==> config.mk <==
export PLATFORM = ihp-sg13g2
export DESIGN_NAME = usb_pkt_tx
export DESIGN_NICKNAME = d
export VERILOG_FILES = /design/src/rtl/usb_pkt_tx.sv
export SDC_FILE = /design/constraint.sdc
export NUM_CORES = 1
export LEC_CHECK = 0
export CORE_MARGIN = 24
export CORE_UTILIZATION = 40
export DETAILED_ROUTE_END_ITERATION = 8
export DONT_BUFFER_PORTS = 1
export GPL_TIMING_DRIVEN = 0
export SETUP_SLACK_MARGIN = 0.05
export SYNTH_ARGS = -nofsm -noshare
export SYNTH_HDL_FRONTEND = slang
export SYNTH_SLANG_ARGS = --single-unit
==> constraint.sdc <==
create_clock -name clk -period 1.2 [get_ports clk]
set_input_delay 0.18 -clock clk [delete_from_list [all_inputs] [get_ports clk]]
set_output_delay 0.18 -clock clk [all_outputs]
set_load 0.02 [all_outputs]
==> src/rtl/usb_pkt_tx.sv <==
// USB packet transmitter: endpoint byte stream in, PHY valid/ready bytes out, with PID check,
// payload length limit and inter-packet gap. Define USB_TX_CRC16_EN to append CRC16 to data PIDs.
module usb_pkt_tx #(
  parameter int MAX_PAYLOAD = 1024,
  parameter int IPG_CYCLES  = 8
) (
  input  logic       clk,
  input  logic       nrst,
  input  logic [7:0] data_in,
  input  logic       data_in_start_stop,
  output logic       data_in_strb,
  output logic       data_in_fail,
  output logic [7:0] tx_data,
  output logic       tx_valid,
  input  logic       tx_ready,
  output logic       tx_stp,
  output logic       tx_err,
  input  logic       tx_abort
);

  typedef enum logic [2:0] {
    IDLE, SEND_PID, SEND_DATA, SEND_CRC_LO, SEND_CRC_HI, STOP, GAP
  } state_e;

  localparam logic [10:0] MAX_LEN  = 11'(MAX_PAYLOAD);
  localparam logic [7:0]  GAP_LAST = 8'(IPG_CYCLES - 1);

  state_e      state_q, state_d;
  logic [7:0]  tx_data_q, tx_data_d;
  logic        tx_valid_q, tx_valid_d;
  logic        tx_stp_q, tx_stp_d;
  logic        tx_err_q, tx_err_d;
  logic        fail_q, fail_d;
  logic [10:0] len_q, len_d;
  logic [7:0]  gap_q, gap_d;

  logic        in_payload, pid_ok, pkt_start, byte_latch, crc_append;
  logic [15:0] crc_out;

  // tx_data_q doubles as the holding register for the byte on offer to the PHY.
  assign in_payload   = (state_q == SEND_PID) || (state_q == SEND_DATA);
  assign data_in_strb = in_payload & tx_valid_q & tx_ready & ~tx_abort;
  assign pid_ok       = (data_in[7:4] == ~data_in[3:0]);
  assign pkt_start    = (state_q == IDLE) & data_in_start_stop & pid_ok;
  assign byte_latch   = data_in_strb & ~data_in_start_stop & (len_q < MAX_LEN);

`ifdef USB_TX_CRC16_EN
  logic [15:0] crc_q, crc_d;
  logic        data_pid_q, data_pid_d;

  // Reflected 0xA001 update, one input bit per step, LSB first.
  function automatic logic [15:0] crc16_byte(input logic [15:0] crc, input logic [7:0] b);
    logic [15:0] c;
    c = crc;
    for (int i = 0; i < 8; i++) begin
      c = (c >> 1) ^ (((c[0] ^ b[i]) == 1'b1) ? 16'hA001 : 16'h0000);
    end
    return c;
  endfunction

  always_comb begin
    crc_d      = crc_q;
    data_pid_d = data_pid_q;
    if (pkt_start) begin
      crc_d      = 16'hFFFF;
      data_pid_d = (data_in[1:0] == 2'b11);  // DATA0/DATA1/DATA2/MDATA
    end else if (byte_latch) begin
      crc_d = crc16_byte(crc_q, data_in);
    end
  end

  always_ff @(posedge clk or negedge nrst) begin
    if (!nrst) begin
      crc_q      <= 16'hFFFF;
      data_pid_q <= 1'b0;
    end else begin
      crc_q      <= crc_d;
      data_pid_q <= data_pid_d;
    end
  end

  assign crc_append = data_pid_q;
  assign crc_out    = ~crc_q;
`else
  assign crc_append = 1'b0;
  assign crc_out    = 16'h0000;
`endif

  always_comb begin
    state_d    = state_q;
    tx_data_d  = tx_data_q;
    tx_valid_d = 1'b0;
    tx_stp_d   = 1'b0;
    tx_err_d   = 1'b0;
    fail_d     = 1'b0;
    len_d      = len_q;
    gap_d      = gap_q;

    if (tx_abort && (state_q != IDLE) && (state_q != GAP)) begin
      state_d = IDLE;
      fail_d  = 1'b1;
    end else begin
      case (state_q)
        IDLE: begin
          if (pkt_start) begin
            state_d    = SEND_PID;
            tx_data_d  = data_in;
            tx_valid_d = 1'b1;
            len_d      = '0;
          end else if (data_in_start_stop) begin
            fail_d = 1'b1;
          end
        end
        SEND_PID, SEND_DATA: begin
          tx_valid_d = 1'b1;
          if (data_in_strb) begin
            if (byte_latch) begin
              state_d   = SEND_DATA;
              tx_data_d = data_in;
              len_d     = len_q + 11'd1;
            end else if (!data_in_start_stop) begin
              // one byte too many: abort the packet, the extra byte is dropped
              state_d    = STOP;
              tx_valid_d = 1'b0;
              tx_stp_d   = 1'b1;
              tx_err_d   = 1'b1;
              fail_d     = 1'b1;
            end else if (crc_append) begin
              state_d   = SEND_CRC_LO;
              tx_data_d = crc_out[7:0];
            end else begin
              state_d    = STOP;
              tx_valid_d = 1'b0;
              tx_stp_d   = 1'b1;
            end
          end
        end
        SEND_CRC_LO: begin
          tx_valid_d = 1'b1;
          if (tx_ready) begin
            state_d   = SEND_CRC_HI;
            tx_data_d = crc_out[15:8];
          end
        end
        SEND_CRC_HI: begin
          tx_valid_d = 1'b1;
          if (tx_ready) begin
            state_d    = STOP;
            tx_valid_d = 1'b0;
            tx_stp_d   = 1'b1;
          end
        end
        STOP: begin
          state_d = GAP;
          gap_d   = GAP_LAST;
        end
        GAP: begin
          if (gap_q == 8'd0) state_d = IDLE;
          else               gap_d   = gap_q - 8'd1;
        end
        default: state_d = IDLE;
      endcase
    end
  end

  always_ff @(posedge clk or negedge nrst) begin
    if (!nrst) begin
      state_q    <= IDLE;
      tx_data_q  <= 8'h00;
      tx_valid_q <= 1'b0;
      tx_stp_q   <= 1'b0;
      tx_err_q   <= 1'b0;
      fail_q     <= 1'b0;
      len_q      <= '0;
      gap_q      <= '0;
    end else begin
      state_q    <= state_d;
      tx_data_q  <= tx_data_d;
      tx_valid_q <= tx_valid_d;
      tx_stp_q   <= tx_stp_d;
      tx_err_q   <= tx_err_d;
      fail_q     <= fail_d;
      len_q      <= len_d;
      gap_q      <= gap_d;
    end
  end

  assign tx_data      = tx_data_q;
  assign tx_valid     = tx_valid_q;
  assign tx_stp       = tx_stp_q;
  assign tx_err       = tx_err_q;
  assign data_in_fail = fail_q;

endmodule
==> results of run 1 <==
[stage by stage]
stage / utilization [%] / total power, mW / setup TNS [ps] / cells / setup WS, ps
floorplan: - / 3.07 / 0 / 210 / 61.9
global placement: 42.6 / 3.28 / -2000 / 210 / -132
detailed placement: 42.9 / 3.31 / -4370 / 214 / -310
CTS: 50.7 / 4.33 / -75.3 / 270 / -75.3
global route: 53.6 / 4.86 / -2410 / 278 / -155
finish: 53.6 / 4.59 / -647 / 278 / -70.1
[layout make-up]
type	count	area share, %
buffer	5	1.86
clock buffer	9	3.04
clock inverter	6	0.761
inverter	11	1.56
multi-input combinational	158	39.3
sequential	34	39.0
timing repair buffer	55	14.4
[critical path, cell delays in order (launching register included)]
cell      delay, ps
dfrbpq_2        250
nand3b_1        130
buf_2           120
nor3_1          120
o21ai_1         130
buf_1            90
buf_1            60
buf_1            70
buf_1            70
nand2_1          40
o21ai_1          60
[path summary, 6_finish.rpt]
kind	slack, ps	end
min	40	tx_valid$_DFF_PN0_
min in group asynchronous	60	tx_data[1]$_DFFE_PN0P_
max	-70	state_q[2]$_DFFE_PN0P_
max in group asynchronous	1110	gap_q[3]$_DFFE_PN0P_
min reg2reg	300	gap_q[7]$_DFFE_PN0P_
max reg2reg	-70	state_q[2]$_DFFE_PN0P_
[cell usage after synthesis, types with 4 or more instances]
cell,number
a21oi_1,18
and2_1,8
dfrbpq_1,34
inv_1,11
mux2_1,9
nand2_1,9
nand2b_1,7
nand3_1,6
nand3b_1,5
nor2_1,12
nor2b_1,13
nor3_1,12
o21ai_1,30
or2_1,4
xnor2_1,5
[routing by layer]
| metal | up-vias | routed length [um] | track usage, % |
|---|---|---|---|
| Metal3 | 70 | 2710 | 7.39 |
| Metal1 | 893 | - | - |
| Metal5 | - | 0 | 0 |
| Metal2 | 814 | 3950 | 12.2 |
| Metal4 | 0 | 471 | 0.0704 |
[cells by family (layout without fill, tap and decap cells)]
family | Yosys count | after routing | synth area share (%)
and+or+nand+nor | 87 | 87 | 23.7
AOI/OAI and AO/OA | 56 | 56 | 15.7
DFF | 34 | 34 | 48.8
buffers and inverters | 18 | 86 | 4.42
muxes | 9 | 9 | 4.79
xor gates and xnor gates | 6 | 6 | 2.55
[registers in the layout (all words and copies together), names as in the netlist]
signal        count
data_in_fail      1
gap_q             8
len_q            11
state_q           3
tx_data           8
tx_err            1
tx_stp            1
tx_valid          1
[power by group]
group | internal (mW) | total (mW) | switching, mW
Combinational | 0.955 | 1.74 | 0.780
Sequential | 2.00 | 2.28 | 0.282
Clock | 0.289 | 0.569 | 0.279
[what timing repair did]
action                     in CTS  in global routing
hold buffers                    0                  1
resized for setup              27                 29
hold endpoints to repair        0                  1
setup buffers                  53                 14
setup endpoints to repair      33                 35
pin swaps                      21                 21
==> out/qor_table.md, run 1 <==
| Quantity | Value |
| --- | --- |
| P per Cell Area | 1070 nW/um^2 |
| Net count, final | 287 |
| Length in cells of the worst reg-to-reg path | 10 |
| Flip-flop and latch count after synthesis | 34 |
| HP Class | in -> reg |
| H-tree levels | 3 |
| Fraction of layout instances using a drive strength above 1 | 22.3% |
| Worst setup SP type | register |
| Highest-count cells in the layout ignoring fill and taps | buf_1 (37), o21ai_1 (30), dfrbpq_1 (29) |
| Antenna violations before repair | 0 |
| CTS tree | done |
| Number of nets still failing antenna checks after routing | 0 |
| Yosys top cell area share | 48.8% |
| Hold slack | 44.1 ps |
| Leading cell type in the layout, fill and taps excluded | buf_1 |
| Residual overflow from global routing | 0 |
| Violated checks | negative setup slack |
| Top_reg_cell synth | dfrbpq_1 |
| Post-Layout Inst Area | 4290 um^2 |
| Routed length per placed instance | 25.7 um |
| Run status | finished with violations |
| Ant. Diodes | 0 |
| Count of routing violations after the opening detailed-route iteration | 79 |
| Avg Vias per Cell | 6.39 |
| Final period util | 106% |
| Starting Density | 42.6% |
| Share of the yosys chip area belonging to registers | 48.8% |
| Max rail drop VDD | 15.8 mV |
| Die width | 140 um |
| Die height | 140 um |
| Total CTS buffers | 9 |
| Post-synth top area cell | dfrbpq_1 |
| Worst-path maximum fanout | 4 |
| Number of instances on the worst hold path | 1 |
| Post-Route Skew | 4.75 ps |
| Final-report max-slew violation count | 0 |
| Crit. End Element | register |
| Clock Pin Slew Worst Setup and Hold Paths | 40 ps |
| Syn avg cell area | 16.2 um^2 |
| Via count | 1777 |
| Seq. cell area | 1670 um^2 |
| Worst Path Arrival | 1370 ps |
| Number of sinks handled by clock tree synthesis | 34 |
| Number of max-cap violations | 0 |
| Combined area of all synthesized cells | 3410 um^2 |
| Port buffer count | 0 |
| Maximum number of pins on one net before global-route repair | 35 |
| Detail Placement HPWL | 4150 um |
| Root buffer cell | buf_4 |
| LEAKAGE | 264 nW |
| Via count of the first global-routing pass | 1720 |
| Core area | 8010 um^2 |
| Die outline area | 19700 um^2 |
| Classification of the worst setup path | reg -> reg |
| Max-fanout violation count | 0 |
| Launch point of the worst reg-to-reg path | tx_valid$_DFF_PN0_ |
| Launch point of the worst hold path | tx_abort |
| Synth Net Count | 223 |
| Number of hold violations in the final report | 0 |
| Maximum count of clock buffers along a single path | 2 |
| Dpl cell area | 3440 um^2 |
| Remaining DRCs | 0 |
| Gate count after technology mapping | 210 |
| Latest clock arrival within the worst-skew pair | 220 ps |
| Setup slack of the critical path after layout | -70.1 ps |
| Actual transition at the worst max-transition pin | 242 ps |
| Required time at the worst-slack endpoint | 1300 ps |
| Layout overhead on the synthesized area | 25.9% |
| First-pass GRT wire length | 10400 um |
| Post-synthesis cell type count | 30 |
| # IOs | 26 |
| Overall global routing resource usage | 4.78% |
| Worst slew slack as a fraction of its limit | 90.4% |
| Synth top area cells | dfrbpq_1 (49%), o21ai_1 (8.0%), a21oi_1 (4.8%), mux2_1 (4.8%), nor2b_1 (3.5%) |
| Timing startpoint of the critical path | tx_valid$_DFF_PN0_ |
| Time the worst path needs with I/O delays and setup | 1270 ps |
| Setup Viol. Count Final | 20 |
| Multi-input gate area | 1690 um^2 |
| Number of well-tap cells placed | 0 |
| Fillers | 428 |
| RSZ-0062 raised after global routing | true |
| Drt pass-1 iters | 4 |
| Placement Rows | 23 |
| Number of warnings reported in the yosys synthesis log | 1 |
| Routability Congestion | 0.467 |
| Upper clock frequency limit | 787 MHz |
| Total Routed Length | 7140 um |
(Power assumes the default switching activity.)
==> inputs of run 2 (changes only) <==
--- a/config.mk
+++ b/config.mk
@@ -14,3 +14,4 @@
 export SYNTH_ARGS = -nofsm -noshare
 export SYNTH_HDL_FRONTEND = slang
 export SYNTH_SLANG_ARGS = --single-unit
+export TNS_END_PERCENT = 20
==> run 2 against run 1 <==
Net effect:
- the flow still finishes with violations (negative setup slack)
- critical path depth fell by 1
- wire length fell by 8.8%
- fmax rose by 1.5%
- first-iteration DRC count fell by 15%
- final area fell by 3.6%
- clock power rose by 0.9%
- via count fell by 8.7%
- combinational power fell by 9%
- utilization fell by 1.9 points
- highest routed layer is now Metal5
- sequential share of layout area rose by 1.6 points
- die area did not move
==> out/qor_table.md, run 2 (synthesized netlist as in run 1, its figures left out) <==
| Quantity | Value |
| --- | --- |
| Remaining DRCs | 0 |
| Die width | 140 um |
| Time the worst path needs with I/O delays and setup | 1250 ps |
| Port buffer count | 0 |
| Number of nets still failing antenna checks after routing | 0 |
| Max-fanout violation count | 0 |
| Root buffer cell | buf_4 |
| Fillers | 445 |
| Worst setup SP type | register |
| Violated checks | negative setup slack |
| Antenna violations before repair | 0 |
| Routed length per placed instance | 25.3 um |
| Critical path's top delay family | buffers and inverters |
| Via count | 1622 |
| Total negative slack for setup checks | -418 ps |
| Total CTS buffers | 9 |
| Avg Vias per Cell | 6.31 |
| Stage delay of the slowest cell on the critical path | 190 ps |
| Max rail drop VDD | 6.61 mV |
| Clock share of power | 12.9% |
| Inst Count DP | 214 |
| H-tree levels | 3 |
| Slowest-stage cell, CP | dfrbpq_2 |
| Worst-path maximum fanout | 8 |
| Number of hold violations in the final report | 0 |
| Ant. Diodes | 0 |
| Most common cell type on the critical path | buf_8 |
| Actual transition at the worst max-transition pin | 279 ps |
| Routability Congestion | 0.467 |
| Worst Path Arrival | 1360 ps |
| Fraction of layout instances using a drive strength above 1 | 23.3% |
| LEAKAGE | 271 nW |
| Final period util | 104% |
| Register ranked first by flip-flop count | len_q |
| Comb power frac | 35.8% |
| Post-Route Skew | 6.39 ps |
| Number of sinks handled by clock tree synthesis | 34 |
| Setup slack of the critical path after layout | -50.8 ps |
| First-pass GRT wire length | 10100 um |
| CP bufs+invs | 4 |
| Layout overhead on the synthesized area | 21.3% |
| Multi-input gate area | 1680 um^2 |
| Total of hold buffers inserted after clock tree synthesis | 0 |
| Maximum count of clock buffers along a single path | 2 |
| Number of non-filler instances in the completed layout | 257 |
| Setup Viol. Count Final | 13 |
| Cells along the critical path | buf_8, buf_16, nor3_2, and2_1, a22oi_1, buf_1, a21oi_2, buf_8, mux2_1 |
| Clock Pin Slew Worst Setup and Hold Paths | 40 ps |
| Crit. End Element | register |
| Proportion of total power due to net switching | 28.6% |
| Number of flip-flops in the largest register | 11 |
| # IOs | 26 |
| Required time at the worst-slack endpoint | 1310 ps |
| Latest clock arrival within the worst-skew pair | 230 ps |
| Hold slack | 36.8 ps |
| Sum of routed wire segments on Metal2 | 3680 um |
| CTS tree | done |
| Routed length on Metal4 | 248 um |
| P per Cell Area | 1070 nW/um^2 |
| Run status | finished with violations |
| Place WS | -310 ps |
| Final-report max-slew violation count | 0 |
| Total power after layout | 4.45 mW |
| Highest-count cells in the layout ignoring fill and taps | o21ai_1 (30), dfrbpq_1 (27), buf_1 (20) |
| Number of well-tap cells placed | 0 |
| Net count, final | 266 |
| Via count of the first global-routing pass | 1657 |
| Total Routed Length | 6510 um |
| Leading cell type in the layout, fill and taps excluded | o21ai_1 |
| Drt pass-1 iters | 4 |
| Overall global routing resource usage | 4.61% |
| Starting Density | 42.6% |
| Number of max-cap violations | 0 |
| Maximum number of pins on one net before global-route repair | 35 |
| Share of power burned in registers | 51.3% |
| Residual overflow from global routing | 0 |
| Die outline area | 19700 um^2 |
| Detail Placement HPWL | 4150 um |
| Upper clock frequency limit | 799 MHz |
| Total internal power | 3.18 mW |
| RSZ-0062 raised after global routing | true |
| Worst slew slack as a fraction of its limit | 88.9% |
| Classification of the worst setup path | reg -> reg |
| Seq. cell area | 1680 um^2 |
| Die height | 140 um |
| HP Class | in -> reg |
| Total net switching power | 1.27 mW |
| Core area | 8010 um^2 |
| Count of routing violations after the opening detailed-route iteration | 67 |
| Placement Rows | 23 |
| Metal3 WL post-DR | 2580 um |
[run 2: changes by cell type in the layout (fill, tap and decap cells not counted), moves of 2 or more]
cell and change:
buf_1 -17, buf_16 +2, buf_2 -2, buf_8 -4, dfrbpq_1 -2, dfrbpq_2 +2
[run 2: final timing paths]
path,start,endpoint,slack [ps],cells after the start
min in group asynchronous,nrst,len_q[9]$_DFFE_PN0P_,50,0
max,state_q[2]$_DFFE_PN0P_,tx_data[4]$_DFFE_PN0P_,-50,9
min,tx_abort,tx_valid$_DFF_PN0_,40,1
max in group asynchronous,nrst,data_in_fail$_DFF_PN0_,1120,0
min reg2reg,gap_q[7]$_DFFE_PN0P_,gap_q[7]$_DFFE_PN0P_,300,1
max reg2reg,state_q[2]$_DFFE_PN0P_,tx_data[4]$_DFFE_PN0P_,-50,9
[run 2: final cells by class]
cell class | count | area share [%]
clock buffer | 9 | 3.16
sequential | 34 | 40.6
inverter | 11 | 1.54
timing repair buffer | 33 | 11.1
clock inverter | 6 | 0.789
multi-input combinational | 158 | 40.6
buffer | 6 | 2.28
[run 2: stage by stage]
step	area (um^2)	utilization, %
global route	4140	51.6
CTS	3980	49.6
finish	4140	51.6
floorplan	3410	-
global placement	3410	42.6
detailed placement	3440	42.9
[run 2: power groups by stage]
| stage | clock network (mW) | registers [mW] | logic [mW] |
|---|---|---|---|
| 2_1_floorplan | 0 | 2.21 | 0.856 |
| 3_3_place_gp | 0 | 2.27 | 1.01 |
| 3_5_place_dp | 0 | 2.28 | 1.03 |
| 4_1_cts | 0.581 | 2.28 | 1.42 |
| 5_1_grt | 0.642 | 2.32 | 1.74 |
| 6_report | 0.574 | 2.28 | 1.59 |
[run 2: worst register-to-register path, stage delays in order, from the launching register on]
cell and delay [ps]:
dfrbpq_2 190, buf_8 70, buf_16 70, nor3_2 90, and2_1 140, a22oi_1 120, buf_1 110, a21oi_2 80
buf_8 110, mux2_1 160
[run 2: metal layers]
metal	up-vias	GRT usage [%]	share of wire, %
Metal5	-	0	0.046
Metal4	2	0	3.8
Metal3	40	7.35	40
Metal2	730	11.6	57
Metal1	850	-	-
[run 2: what timing repair did]
action | CTS | global route
resized for setup | 27 | 32
setup endpoints to repair | 33 | 33
pin swaps | 17 | 17
setup buffers | 31 | 8
